$ cat src/rtl/darkboot_loader.sv
// Boot loader that streams a length-prefixed byte image into memory
// while holding the core in reset until the image is complete.
module darkboot_loader #(
  parameter logic [31:0] BASE = 32'h0000_0000,
  parameter int          MAXW = 512
) (
  input  logic        XCLK,
  input  logic        XRES,
  input  logic [7:0]  RX_DATA,
  input  logic        RX_VLD,
  output logic        RX_RDY,
  output logic        WR,
  output logic [31:0] ADDR,
  output logic [31:0] DATA,
  output logic [3:0]  BE,
  input  logic        ACK,
  input  logic        START,
  output logic        HOLD,
  output logic        DONE,
  output logic        ERR
);

  localparam int          IW    = $clog2(MAXW + 1);
  localparam logic [31:0] LIMIT = 32'(MAXW);

  typedef enum logic [2:0] {
    S_HDR, S_DATA, S_WRITE, S_FIN, S_ERR
  } state_t;

  state_t          state, state_nx;
  logic [1:0]      bidx;
  logic [23:0]     acc;
  logic [IW-1:0]   cnt, n, cnt_inc;
  logic [31:0]     word;
  logic            take, last, restart;

  // RX_RDY is gated by XRES so it drops at once, not at the next edge.
  assign RX_RDY  = !XRES && (state == S_HDR || state == S_DATA);
  assign take    = RX_VLD && RX_RDY;
  assign last    = take && (bidx == 2'd3);
  assign word    = {RX_DATA, acc};
  assign cnt_inc = cnt + 1'b1;
  assign restart = START && (state == S_FIN || state == S_ERR);

  assign WR   = (state == S_WRITE);
  assign BE   = WR ? 4'hF : 4'h0;
  assign ADDR = BASE + {{(30-IW){1'b0}}, cnt, 2'b00};
  assign HOLD = (state != S_FIN);
  assign DONE = (state == S_FIN);
  assign ERR  = (state == S_ERR);

  always_ff @(posedge XCLK or posedge XRES) begin
    if (XRES) state <= S_HDR;
    else      state <= state_nx;
  end

  always_comb begin
    state_nx = state;
    unique case (state)
      S_HDR: begin
        if (last) begin
          if (word == 32'd0)     state_nx = S_FIN;
          else if (word > LIMIT) state_nx = S_ERR;
          else                   state_nx = S_DATA;
        end
      end
      S_DATA:  if (last) state_nx = S_WRITE;
      S_WRITE: if (ACK)  state_nx = (cnt_inc == n) ? S_FIN : S_DATA;
      S_FIN,
      S_ERR:   if (START) state_nx = S_HDR;
      default: state_nx = S_HDR;
    endcase
  end

  always_ff @(posedge XCLK or posedge XRES) begin
    if (XRES) begin
      bidx <= 2'd0;
      acc  <= 24'd0;
      cnt  <= '0;
      n    <= '0;
      DATA <= 32'd0;
    end else begin
      if (take) begin
        bidx <= bidx + 2'd1;
        case (bidx)
          2'd0:    acc[7:0]   <= RX_DATA;
          2'd1:    acc[15:8]  <= RX_DATA;
          2'd2:    acc[23:16] <= RX_DATA;
          default: ;
        endcase
      end
      if (state == S_HDR && last)  n    <= word[IW-1:0];
      if (state == S_DATA && last) DATA <= word;
      if (state == S_WRITE && ACK) cnt  <= cnt_inc;
      if (restart) begin
        bidx <= 2'd0;
        cnt  <= '0;
      end
    end
  end

endmodule

$ cat config.mk
export PLATFORM = ihp-sg13g2
export DESIGN_NAME = darkboot_loader
export DESIGN_NICKNAME = d
export VERILOG_FILES = /design/src/rtl/darkboot_loader.sv
export SDC_FILE = /design/constraint.sdc
export NUM_CORES = 1
export LEC_CHECK = 0
export BUFFER_PORTS_ARGS = -buffer_cell sg13g2_buf_2
export CORE_AREA = 22 22 155 158
export CTS_BUF_LIST = sg13g2_buf_4 sg13g2_buf_8 sg13g2_buf_16
export DETAILED_ROUTE_END_ITERATION = 8
export DIE_AREA = 0 0 177 180
export GPL_TIMING_DRIVEN = 0
export PLACE_DENSITY = 0.7
export SETUP_SLACK_MARGIN = 0.02
export SLEW_MARGIN = 20
export SYNTH_ARGS = -nofsm -noshare
export SYNTH_HDL_FRONTEND = slang
export SYNTH_SLANG_ARGS = --single-unit
$ cat constraint.sdc
create_clock -name XCLK -period 1.53 [get_ports XCLK]
set_input_delay 0.0765 -clock XCLK [delete_from_list [all_inputs] [get_ports XCLK]]
set_output_delay 0.0765 -clock XCLK [all_outputs]
set_load 0.01 [all_outputs]
==> key figures, run 1 <==
Global routing
  • Grt ovf: 0
  • First-pass GRT wire length: 20200 um
  • GRT Total Usage: around 5.7%
  • Initial antenna violation count: 0
  • Via count of the first global-routing pass: 2828
  • Largest net degree at the start of global routing: 17

Pwr
  • Clock Power Share: between 30% and 40%
  • Sw Share: 18.5%
  • P_sw: ~1.2 mW
  • Total power: roughly 6.7 mW
  • Gate power share: a little over a tenth
  • Sequential group share of total power: 55.1%
  • Static leakage: roughly 600 nW
  • Worst VDD drop: 0.0169 V
  • PwrDens: ~760 nW/um2
  • Cell internal pwr: 5.50 mW

Clock tree
  • TritonCTS Buffers: 17
  • H-tree Lvls: 4
  • CTS tree: done
  • Clk Latency, worst-skew pair: 0.46 ns
  • Clk pin slew, worst setup/hold paths: 0.04 ns
  • CTS Sinks: around 80
  • Maximum clock insertion buffer count: 2
  • CTS root buffer: buf_4

STA
  • Period utilization: 91.6%
  • RSZ-0062 raised after global routing: false
  • Setup-failing EPs final: 0
  • Max-fanout violation count: 1
  • Max-slew violation count: 0
  • Final Hold Fails: 0
  • Fin Setup TNS: 0 ns
  • Worst Max-Slew Pin Slew: 0.399 ns
  • Worst Clk Skew: 0.00279 ns
  • Min Tclk post-route: 1.40 ns
  • Slew headroom: 84.1%
  • Fmax achieved: 0.713 GHz

Critical path
  • Cell count of the worst reg-to-reg path: 10
  • Crit path launch type: register
  • Critical path's most frequent cell: buf_8
  • Critical R2R Launch: state[1]$_DFFE_PP0P_
  • CP top delay family: buffers and inverters
  • CP peak stage delay: 0.21 ns
  • Reg2Reg Setup Slack: ~0.13 ns
  • CP max stage cell: dfrbpq_1
  • Critical Path End Type: register
  • Worst EP arrival: between 1.5 and 2 ns
  • CP Class: reg -> reg
  • Worst EP required: about 1.9 ns
  • Buf/Inv on CP: 5
  • Worst-path fanout max: 8
  • FF-to-FF End: DATA[24]$_DFFE_PP0P_
  • CP Cell Sequence: buf_16 > buf_2 > nor2_2 > and2_2 > nand2_2 > nor3_2 > buf_8 > buf_8 > buf_4 > mux2_1

Floorplan
  • Die height: approximately 180 um
  • Die area: 31900 um2
  • Core area: 17500 um2
  • Initial Utilization: between 30% and 40%
  • Well-Tap Cells: 0
  • I/O pin count: 86
  • Die W: 177 um
  • Num rows: 35

Detailed routing
  • First-pass DRT Iterations: 4
  • DR iter-0 viols: slightly above 100
  • ANT nets after route: 0
  • Wire per inst: 28.0 um
  • DRC viols: 0
  • Top sig layer: Metal4
  • Routed wl Metal3: 5930 um
  • Via count: about 2700
  • Routed wire length: approximately 13000 um
  • Metal4 routed WL: 138 um
  • Wl on Metal2: 7310 um
  • Vias per cell: 5.69

Synthesis
  • Cells after Synth: 320
  • Synth Cell Area: a little under 7000 um2
  • Cell variety after synth: 32
  • Synth cell count leaders: dfrbpq_1 (81), mux2_1 (68), buf_1 (28)
  • Yosys warns: 1
  • Ys flop type: dfrbpq_1
  • Count leader, synth: dfrbpq_1
  • Sequential share of the synthesized area: 57.7%
  • Mean area per synthesized cell: 21.5 um2
  • Area leader, netlist: dfrbpq_1
  • Yosys top cell area share: 57.7%
  • Top post-synthesis cells by area: dfrbpq_1 (58%), mux2_1 (18%), o21ai_1 (3.0%)
  • Synthesized flop and latch total: 81

Min path
  • Hold EP: state[0]$_DFFE_PP0P_
  • Hold-critical path depth: 6
  • Worst Hold Launch: RX_VLD
  • HP Class: in -> reg

Layout
  • Diode count: 0
  • Synth-to-layout area growth: 29.3%
  • Layout Cells excl Fill: around 480
  • Layout cell share with drive strength beyond 1: 22.6%
  • Post-layout util: 50.7%
  • Layout Nets: 478

Flow run
  • Max Cap Violations: 0

Placed design
  • Global placement routability congestion: 0.521
  • IO Port Bufs: 63
  • Cell count after placement: 429
  • Detailed placement HPWL: 10300 um

Status
  • Failing checks: max-fanout violations
  • Status: finished, violations left
[what timing repair did]
action                                  4_1_cts  5_1_grt
hold buffers                                 12        0
setup buffers                                 3        2
endpoints found under the setup margin       32       45
pin swaps                                     2        1
resized for setup                             7        5
endpoints found under the hold margin        37        0
[layer usage]
metal   vias to the layer above  global-route usage, %
Metal5                        -                      0
Metal4                        0                      0
Metal3                       38                   9.25
Metal2                     1219                   14.2
Metal1                     1461                      -
[power by group through the flow]
stage               combinational, mW  sequential (mW)  clock [mW]
floorplan                       0.535             3.65           0
global placement                0.627             3.74           0
detailed placement              0.659             3.76           0
CTS                             0.698             3.72        2.36
global route                    0.778             3.76        2.45
finish                          0.704             3.72        2.33
[per-stage QoR]
stage / hold WS [ns] / worst slack [ns] / area, um2
CTS: 0.0926 / 0.0220 / 8870
detailed placement: 0.279 / -0.246 / 7780
global route: 0.140 / 0.0164 / 8890
global placement: 0.275 / 0.197 / 7600
finish: 0.112 / 0.128 / 8890
floorplan: 0.159 / 0.329 / 7030
[worst reg2reg max path, delay by kind of cell (launching register included)]
| kind | cells | stage delay, ns |
|---|---|---|
| buf+inv | 5 | 0.52 |
| flops | 1 | 0.21 |
| mux | 1 | 0.18 |
| simple gates | 4 | 0.39 |
[kinds of logic after synthesis]
group,share of synthesized area [%]
mux,17.9
buf+inv,5.54
simple gates,11.6
xor+xnor,1.90
flops,57.7
other cells,0.106
compound gates,5.22
[worst max-delay path by stage]
stage	depth (start not counted)	slack, ns	end	from
2_1_floorplan	7	0.33	DATA[9]$_DFFE_PP0P_	state[1]$_DFFE_PP0P_
3_3_place_gp	7	0.20	state[1]$_DFFE_PP0P_	state[1]$_DFFE_PP0P_
3_5_place_dp	9	-0.25	DATA[24]$_DFFE_PP0P_	state[1]$_DFFE_PP0P_
4_1_cts	9	0.02	n[4]$_DFFE_PP0P_	state[1]$_DFFE_PP0P_
5_1_grt	10	0.02	DATA[27]$_DFFE_PP0P_	state[1]$_DFFE_PP0P_
6_report	10	0.13	DATA[24]$_DFFE_PP0P_	state[1]$_DFFE_PP0P_
[cells in the final DEF (no fill, tap or decap), types with 7 or more instances in the layout]
cell type,n
buf_1,50
buf_16,17
buf_2,69
dfrbpq_1,81
dlygate4sd3_1,12
inv_1,22
mux2_1,68
nand2_1,12
nand3_1,9
nor2_1,13
nor3_1,7
o21ai_1,23
tielo,22
[cell type report]
type / count / area [um2]
tie: 22 / 160
multi-input combinational: 196 / 2530
buffer: 34 / 337
sequential: 81 / 3970
clock buffer: 17 / 740
clock inverter: 15 / 81.6
fill: 930 / 8630
inverter: 8 / 45.4
timing repair buffer: 105 / 1030
[registers in the layout (all words and copies together), names as in the netlist]
signal  flops
n          10
bidx        2
DATA       32
cnt        10
state       3
acc        24
Note: power is estimated with default switching activity, not from simulation.
==> run 2, diff against run 1 <==
--- a/config.mk
+++ b/config.mk
@@ -6,12 +6,13 @@
 export NUM_CORES = 1
 export LEC_CHECK = 0
 export BUFFER_PORTS_ARGS = -buffer_cell sg13g2_buf_2
-export CORE_AREA = 22 22 155 158
+export CORE_AREA = 22 22 189 192
 export CTS_BUF_LIST = sg13g2_buf_4 sg13g2_buf_8 sg13g2_buf_16
 export DETAILED_ROUTE_END_ITERATION = 8
-export DIE_AREA = 0 0 177 180
+export DIE_AREA = 0 0 211 214
 export GPL_TIMING_DRIVEN = 0
-export PLACE_DENSITY = 0.7
+export PLACE_DENSITY = 0.5
+export RECOVER_POWER = 100
 export SETUP_SLACK_MARGIN = 0.02
 export SLEW_MARGIN = 20
 export SYNTH_ARGS = -nofsm -noshare
==> key figures, run 2 (synthesis results as in run 1) <==
Clock tree
  • CTS Sinks: 81
  • Maximum clock insertion buffer count: 2
  • Clk pin slew, worst setup/hold paths: 0.03 ns
  • Clk Latency, worst-skew pair: roughly 0.30 ns
  • CTS tree: done
  • H-tree Lvls: 4
  • TritonCTS Buffers: 17
  • CTS root buffer: buf_8

Placed design
  • Global placement routability congestion: 0.519
  • Detailed placement HPWL: about 11000 um
  • IO Port Bufs: 63
  • Cell count after placement: between 400 and 500
  • Post-Place Setup Slack: -0.265 ns

Detailed routing
  • DR iter-0 viols: 117
  • Top sig layer: Metal4
  • Via count: 2621
  • Wire per inst: slightly above 30 um
  • Routed wire length: 14300 um
  • Metal4 routed WL: 169 um
  • Wl on Metal2: slightly below 8000 um
  • First-pass DRT Iterations: 4
  • Routed wl Metal3: 6280 um
  • Vias per cell: 5.62
  • DRC viols: 0
  • ANT nets after route: 0

Floorplan
  • Die area: between 40000 and 50000 um2
  • Well-Tap Cells: 0
  • Core area: 27700 um2
  • I/O pin count: 86
  • Die height: 214 um
  • Initial Utilization: about a quarter
  • Num rows: 44
  • Die W: 211 um

Pwr
  • Total power: 6.70 mW
  • Static leakage: roughly 1200 nW
  • Worst VDD drop: 0.00861 V
  • PwrDens: 778 nW/um2

Status
  • Failing checks: max-fanout violations
  • Status: finished, violations left

Critical path
  • Reg2Reg Setup Slack: between 0.1 and 0.15 ns
  • CP Class: reg -> reg
  • Worst EP arrival: 1.56 ns
  • Cell count of the worst reg-to-reg path: 10
  • Crit path to: DATA[12]$_DFFE_PP0P_
  • Crit path launch type: register
  • Critical Path End Type: register
  • Worst EP required: between 1.5 and 2 ns
  • FF-to-FF End: DATA[12]$_DFFE_PP0P_
  • Critical R2R Launch: state[1]$_DFFE_PP0P_
  • CP Launch Point: state[1]$_DFFE_PP0P_
  • Worst-path fanout max: 8

STA
  • Min Tclk post-route: 1.39 ns
  • Slew headroom: 84.1%
  • Max-fanout violation count: 1
  • Worst Max-Slew Pin Slew: 0.399 ns
  • Setup WS post-layout: 0.144 ns
  • Setup-failing EPs final: 0
  • Fmax achieved: about 0.72 GHz
  • Period utilization: 90.6%
  • Max-slew violation count: 0
  • Final hold slack: 0.0162 ns
  • Final Hold Fails: 0
  • RSZ-0062 raised after global routing: false
  • Worst Clk Skew: ~0.0041 ns

Layout
  • Most frequent cells in the layout: buf_1 (99), dfrbpq_1 (81), mux2_1 (68)
  • Commonest non-fill, non-tap cell in the layout: buf_1
  • Layout Cells excl Fill: around 470
  • Diode count: 0
  • Synth-to-layout area growth: 25.4%
  • Largest Register: DATA
  • Layout cell share with drive strength beyond 1: 12.0%
  • Largest register FFs: 32
  • Post-layout util: between 30% and 40%
  • Layout Nets: around 470
  • Regs by FF count: DATA: 32 flops, acc: 24 flops

Min path
  • HP Class: in -> reg

Global routing
  • GRT Total Usage: 4.44%
  • Initial antenna violation count: 0
  • First-pass GRT wire length: between 20000 and 25000 um
  • Grt ovf: 0
  • Via count of the first global-routing pass: 2881
  • Largest net degree at the start of global routing: 17

Flow run
  • Max Cap Violations: 0
[run 2: cell types whose count changed in the layout (fill, tap and decap cells not counted), sizes merged]
cell,delta
dlygate4sd3,-11
buf,-1
[run 2: worst min-delay path by stage]
stage          slack, ns             endpoint  startpoint  cells after the start
3_3_place_gp        0.28  bidx[0]$_DFFE_PP0P_       START                      2
4_1_cts            0.006  acc[23]$_DFFE_PP0P_  RX_DATA[7]                      2
2_1_floorplan       0.16  bidx[0]$_DFFE_PP0P_       START                      1
3_5_place_dp        0.28  bidx[0]$_DFFE_PP0P_       START                      2
5_1_grt            0.007  acc[23]$_DFFE_PP0P_  RX_DATA[7]                      2
6_report            0.02  acc[23]$_DFFE_PP0P_  RX_DATA[7]                      2
[run 2: power breakdown]
group          total, mW  internal [mW]  switching, mW
combinational      0.664          0.386          0.277
clock               2.32           1.59          0.723
sequential          3.72           3.46          0.265
total               6.70           5.44           1.26
[run 2: metrics by stage]
stage	TNS, ns	instance area (um2)
after detailed placement	-6.03	7770
after global placement	0	7600
after CTS	0	8680
after global routing	0	8620
after floorplan	0	7030
final	0	8620
[run 2: layout make-up]
type	instances	area, um2
buffer	34	334
clock buffer	17	749
clock inverter	15	81.6
fill	1811	19100
inverter	8	43.5
multi-input combinational	196	2530
sequential	81	3970
tie	22	160
timing repair buffer	93	757
[run 2: worst max-delay path, stage by stage (launching register included)]
cell and delay [ns]:
dfrbpq_1 0.21, buf_16 0.09, buf_2 0.11, nor2_2 0.06
and2_2 0.13, nand2_2 0.08, nor3_2 0.10, buf_8 0.11
buf_8 0.07, buf_4 0.12, mux2_1 0.17
[run 2: metal layers]
metal | vias up | track usage, %
Metal4 | 0 | 0
Metal3 | 29 | 7.07
Metal1 | 1432 | -
Metal2 | 1160 | 11.2
Metal5 | - | 0
[run 2: timing repair]
action / 4_1_cts / 5_1_grt
endpoints found under the setup margin: 32 / 42
cloned: 0 / 0
endpoints found under the hold margin: 1 / 0
hold buffers: 1 / 0
pin swaps: 2 / 2
setup buffers: 3 / 3
gates resized for setup: 8 / 6
==> run 3, diff against run 2 <==
--- a/config.mk
+++ b/config.mk
@@ -5,6 +5,7 @@
 export SDC_FILE = /design/constraint.sdc
 export NUM_CORES = 1
 export LEC_CHECK = 0
+export ABC_AREA = 1
 export BUFFER_PORTS_ARGS = -buffer_cell sg13g2_buf_2
 export CORE_AREA = 22 22 189 192
 export CTS_BUF_LIST = sg13g2_buf_4 sg13g2_buf_8 sg13g2_buf_16
==> key figures, run 3 <==
Status
  • Status: finished, violations left
  • Failing checks: max-fanout violations

Clock tree
  • Clk Latency, worst-skew pair: 0.29 ns
  • H-tree Lvls: 4
  • CTS Sinks: 81
  • Maximum clock insertion buffer count: 2
  • CTS root buffer: buf_8
  • CTS tree: done
  • TritonCTS Buffers: 17
  • Clk pin slew, worst setup/hold paths: 0.03 ns
  • Hold Buf Count CTS: 0

Layout
  • Most frequent cells in the layout: buf_1 (123), nand2_1 (104), dfrbpq_1 (77), o21ai_1 (77), inv_1 (70)
  • Synth-to-layout area growth: 26.3%
  • Largest register FFs: 32
  • Layout cell share with drive strength beyond 1: 9.64%
  • Regs by FF count: DATA: 32 flops, acc: 24 flops
  • Diode count: 0
  • Layout Cells excl Fill: 591
  • Fillers: 1877
  • Largest Register: DATA
  • Layout Nets: between 500 and 600
  • Commonest non-fill, non-tap cell in the layout: buf_1

Synthesis
  • Sequential share of the synthesized area: 58.1%
  • Yosys warns: 1
  • Synth cell count leaders: nand2_1 (107), dfrbpq_1 (81), o21ai_1 (77)
  • Yosys top cell area share: 58.1%
  • Cell variety after synth: 24
  • Synth Cell Area: between 6000 and 7000 um2
  • Cells after Synth: between 400 and 500
  • Area leader, netlist: dfrbpq_1
  • Ys flop type: dfrbpq_1
  • Top post-synthesis cells by area: dfrbpq_1 (58%), nand2_1 (11%), o21ai_1 (10%)
  • Count leader, synth: nand2_1
  • Synthesized flop and latch total: 81
  • Mean area per synthesized cell: 15.7 um2

Floorplan
  • Core area: 27700 um2
  • Well-Tap Cells: 0
  • Die area: 45200 um2
  • Die W: 211 um
  • I/O pin count: 86
  • Die height: 214 um
  • Num rows: 44
  • Initial Utilization: around 25%

Critical path
  • Critical Path End Type: register
  • Worst path depth: 10
  • CP peak stage delay: 0.19 ns
  • CP top delay family: simple AND/OR/NAND/NOR gates
  • Worst EP arrival: between 1.5 and 2 ns
  • Worst EP required: 1.71 ns
  • Crit path launch type: register
  • CP Cell Sequence: buf_8 > nand2_2 > nor3_2 > nand3_1 > nor2_2 > nand3_1 > xor2_1 > xor2_1 > nand2_2 > a21oi_2
  • CP max stage cell: dfrbpq_2
  • CP Class: reg -> reg
  • Cell count of the worst reg-to-reg path: 10
  • Buf/Inv on CP: 1
  • Worst-path fanout max: 6

Global routing
  • First-pass GRT wire length: 23200 um
  • Initial antenna violation count: 0
  • Grt ovf: 0
  • GRT Total Usage: 4.67%
  • Largest net degree at the start of global routing: 17
  • Via count of the first global-routing pass: about 3200

STA
  • Slew headroom: 89.6%
  • Setup-failing EPs final: 0
  • Min Tclk post-route: 1.47 ns
  • Setup WS post-layout: 0.0562 ns
  • Max-slew violation count: 0
  • Final Hold Fails: 0
  • Worst Clk Skew: 0.00808 ns
  • Period utilization: between 90% and 100%
  • Fmax achieved: 0.679 GHz
  • Fin Setup TNS: 0 ns
  • Max-fanout violation count: 1
  • Worst Max-Slew Pin Slew: 0.261 ns

Min path
  • Hold-critical path depth: 3
  • HP Class: in -> reg

Placed design
  • Detailed placement HPWL: 12100 um
  • Post-Place Setup Slack: -0.0151 ns
  • IO Port Bufs: 63
  • Global placement routability congestion: 0.528
  • Cell count after placement: approximately 550

Detailed routing
  • Vias per cell: 5.31
  • Wire per inst: 26.2 um
  • DRC viols: 0
  • First-pass DRT Iterations: 4
  • DR iter-0 viols: between 100 and 150
  • ANT nets after route: 0
  • Routed wire length: ~15000 um
  • Via count: 3138

Pwr
  • Sw Share: between 20% and 30%
  • PwrDens: 953 nW/um2
  • Worst VDD drop: about 0.0080 V
  • Gate power share: 19.9%
  • Static leakage: 1230 nW
  • Cell internal pwr: 6.18 mW
  • P_sw: 2.04 mW
  • Sequential group share of total power: 51.8%
  • Clock Power Share: between 20 and 30%

Flow run
  • Max Cap Violations: 0
run 3: cell types whose count changed in the layout (fill, tap and decap cells not counted), moves of 5 or more:
cell / before / now
nand3_1: 9 / 14
buf_1: 99 / 123
and2_1: 7 / 0
nand2_1: 12 / 104
a21oi_1: 5 / 0
inv_1: 23 / 70
o21ai_1: 23 / 77
a21o_1: 6 / 0
mux2_1: 68 / 3
run 3: cell families after synthesis:
group / share of synthesized area, %
buf+inv: 9.33
flops: 58.1
xor+xnor: 1.70
compound gates: 10.4
simple gates: 19.5
mux: 0.797
other cells: 0.106
run 3: through the flow:
step	cell area [um2]	power (mW)	hold slack (ns)	utilization [%]
floorplan	6980	5.29	0.183	-
global placement	7550	5.90	0.279	27.3
detailed placement	7760	5.97	0.282	28.0
CTS	8600	8.32	0.0441	31.1
global route	8620	8.67	0.0527	31.1
finish	8620	8.22	0.0594	31.1
run 3: path summary, 6_finish.rpt:
check                                   start                   end  slack (ns)
setup / recovery           cnt[0]$_DFFE_PP0P_  state[1]$_DFFE_PP0P_        0.06
hold / removal                     RX_DATA[7]  DATA[31]$_DFFE_PP0P_        0.06
setup reg to reg           cnt[0]$_DFFE_PP0P_  state[1]$_DFFE_PP0P_        0.06
hold reg to reg            acc[6]$_DFFE_PP0P_    acc[6]$_DFFE_PP0P_        0.29
max in group asynchronous                XRES      n[8]$_DFFE_PP0P_        0.79
min in group asynchronous                XRES      n[6]$_DFFE_PP0P_        0.17
run 3: power by group through the flow:
stage	Clock (mW)	Sequential (mW)	Combinational (mW)
4_1_cts	2.37	4.27	1.69
2_1_floorplan	0	4.26	1.03
5_1_grt	2.45	4.34	1.89
3_5_place_dp	0	4.29	1.68
3_3_place_gp	0	4.28	1.62
6_report	2.32	4.26	1.63
run 3: layer usage:
metal	GRT usage [%]	wire, um	vias up	part of all wire [%]
Metal1	-	-	1709	-
Metal2	11.7	8270	1396	53
Metal3	7.48	7000	33	45
Metal4	0	214	0	1.4
Metal5	0	0	-	0
run 3: layout make-up:
cell class	instances	area, um2	share of cell area [%]
Sequential cell	81	3980	46.1
Timing Repair Buffer	103	798	9.26
Inverter	56	307	3.56
Tie cell	22	160	1.85
Buffer	41	321	3.72
Multi-Input combinational cell	256	2230	25.9
Clock buffer	17	749	8.69
Clock inverter	15	81.6	0.947
run 3: worst register-to-register path: stages (launching register included):
cell      delay [ns]
dfrbpq_2        0.19
buf_8           0.08
nand2_2         0.06
nor3_2          0.14
nand3_1         0.18
nor2_2          0.09
nand3_1         0.17
xor2_1          0.18
xor2_1          0.15
nand2_2         0.06
a21oi_2         0.05
run 3: repair_timing:
| item | CTS | global route |
|---|---|---|
| setup buffers | 0 | 12 |
| setup endpoints to repair | 24 | 57 |
| pin swaps | 0 | 8 |
| gates resized for setup | 6 | 16 |
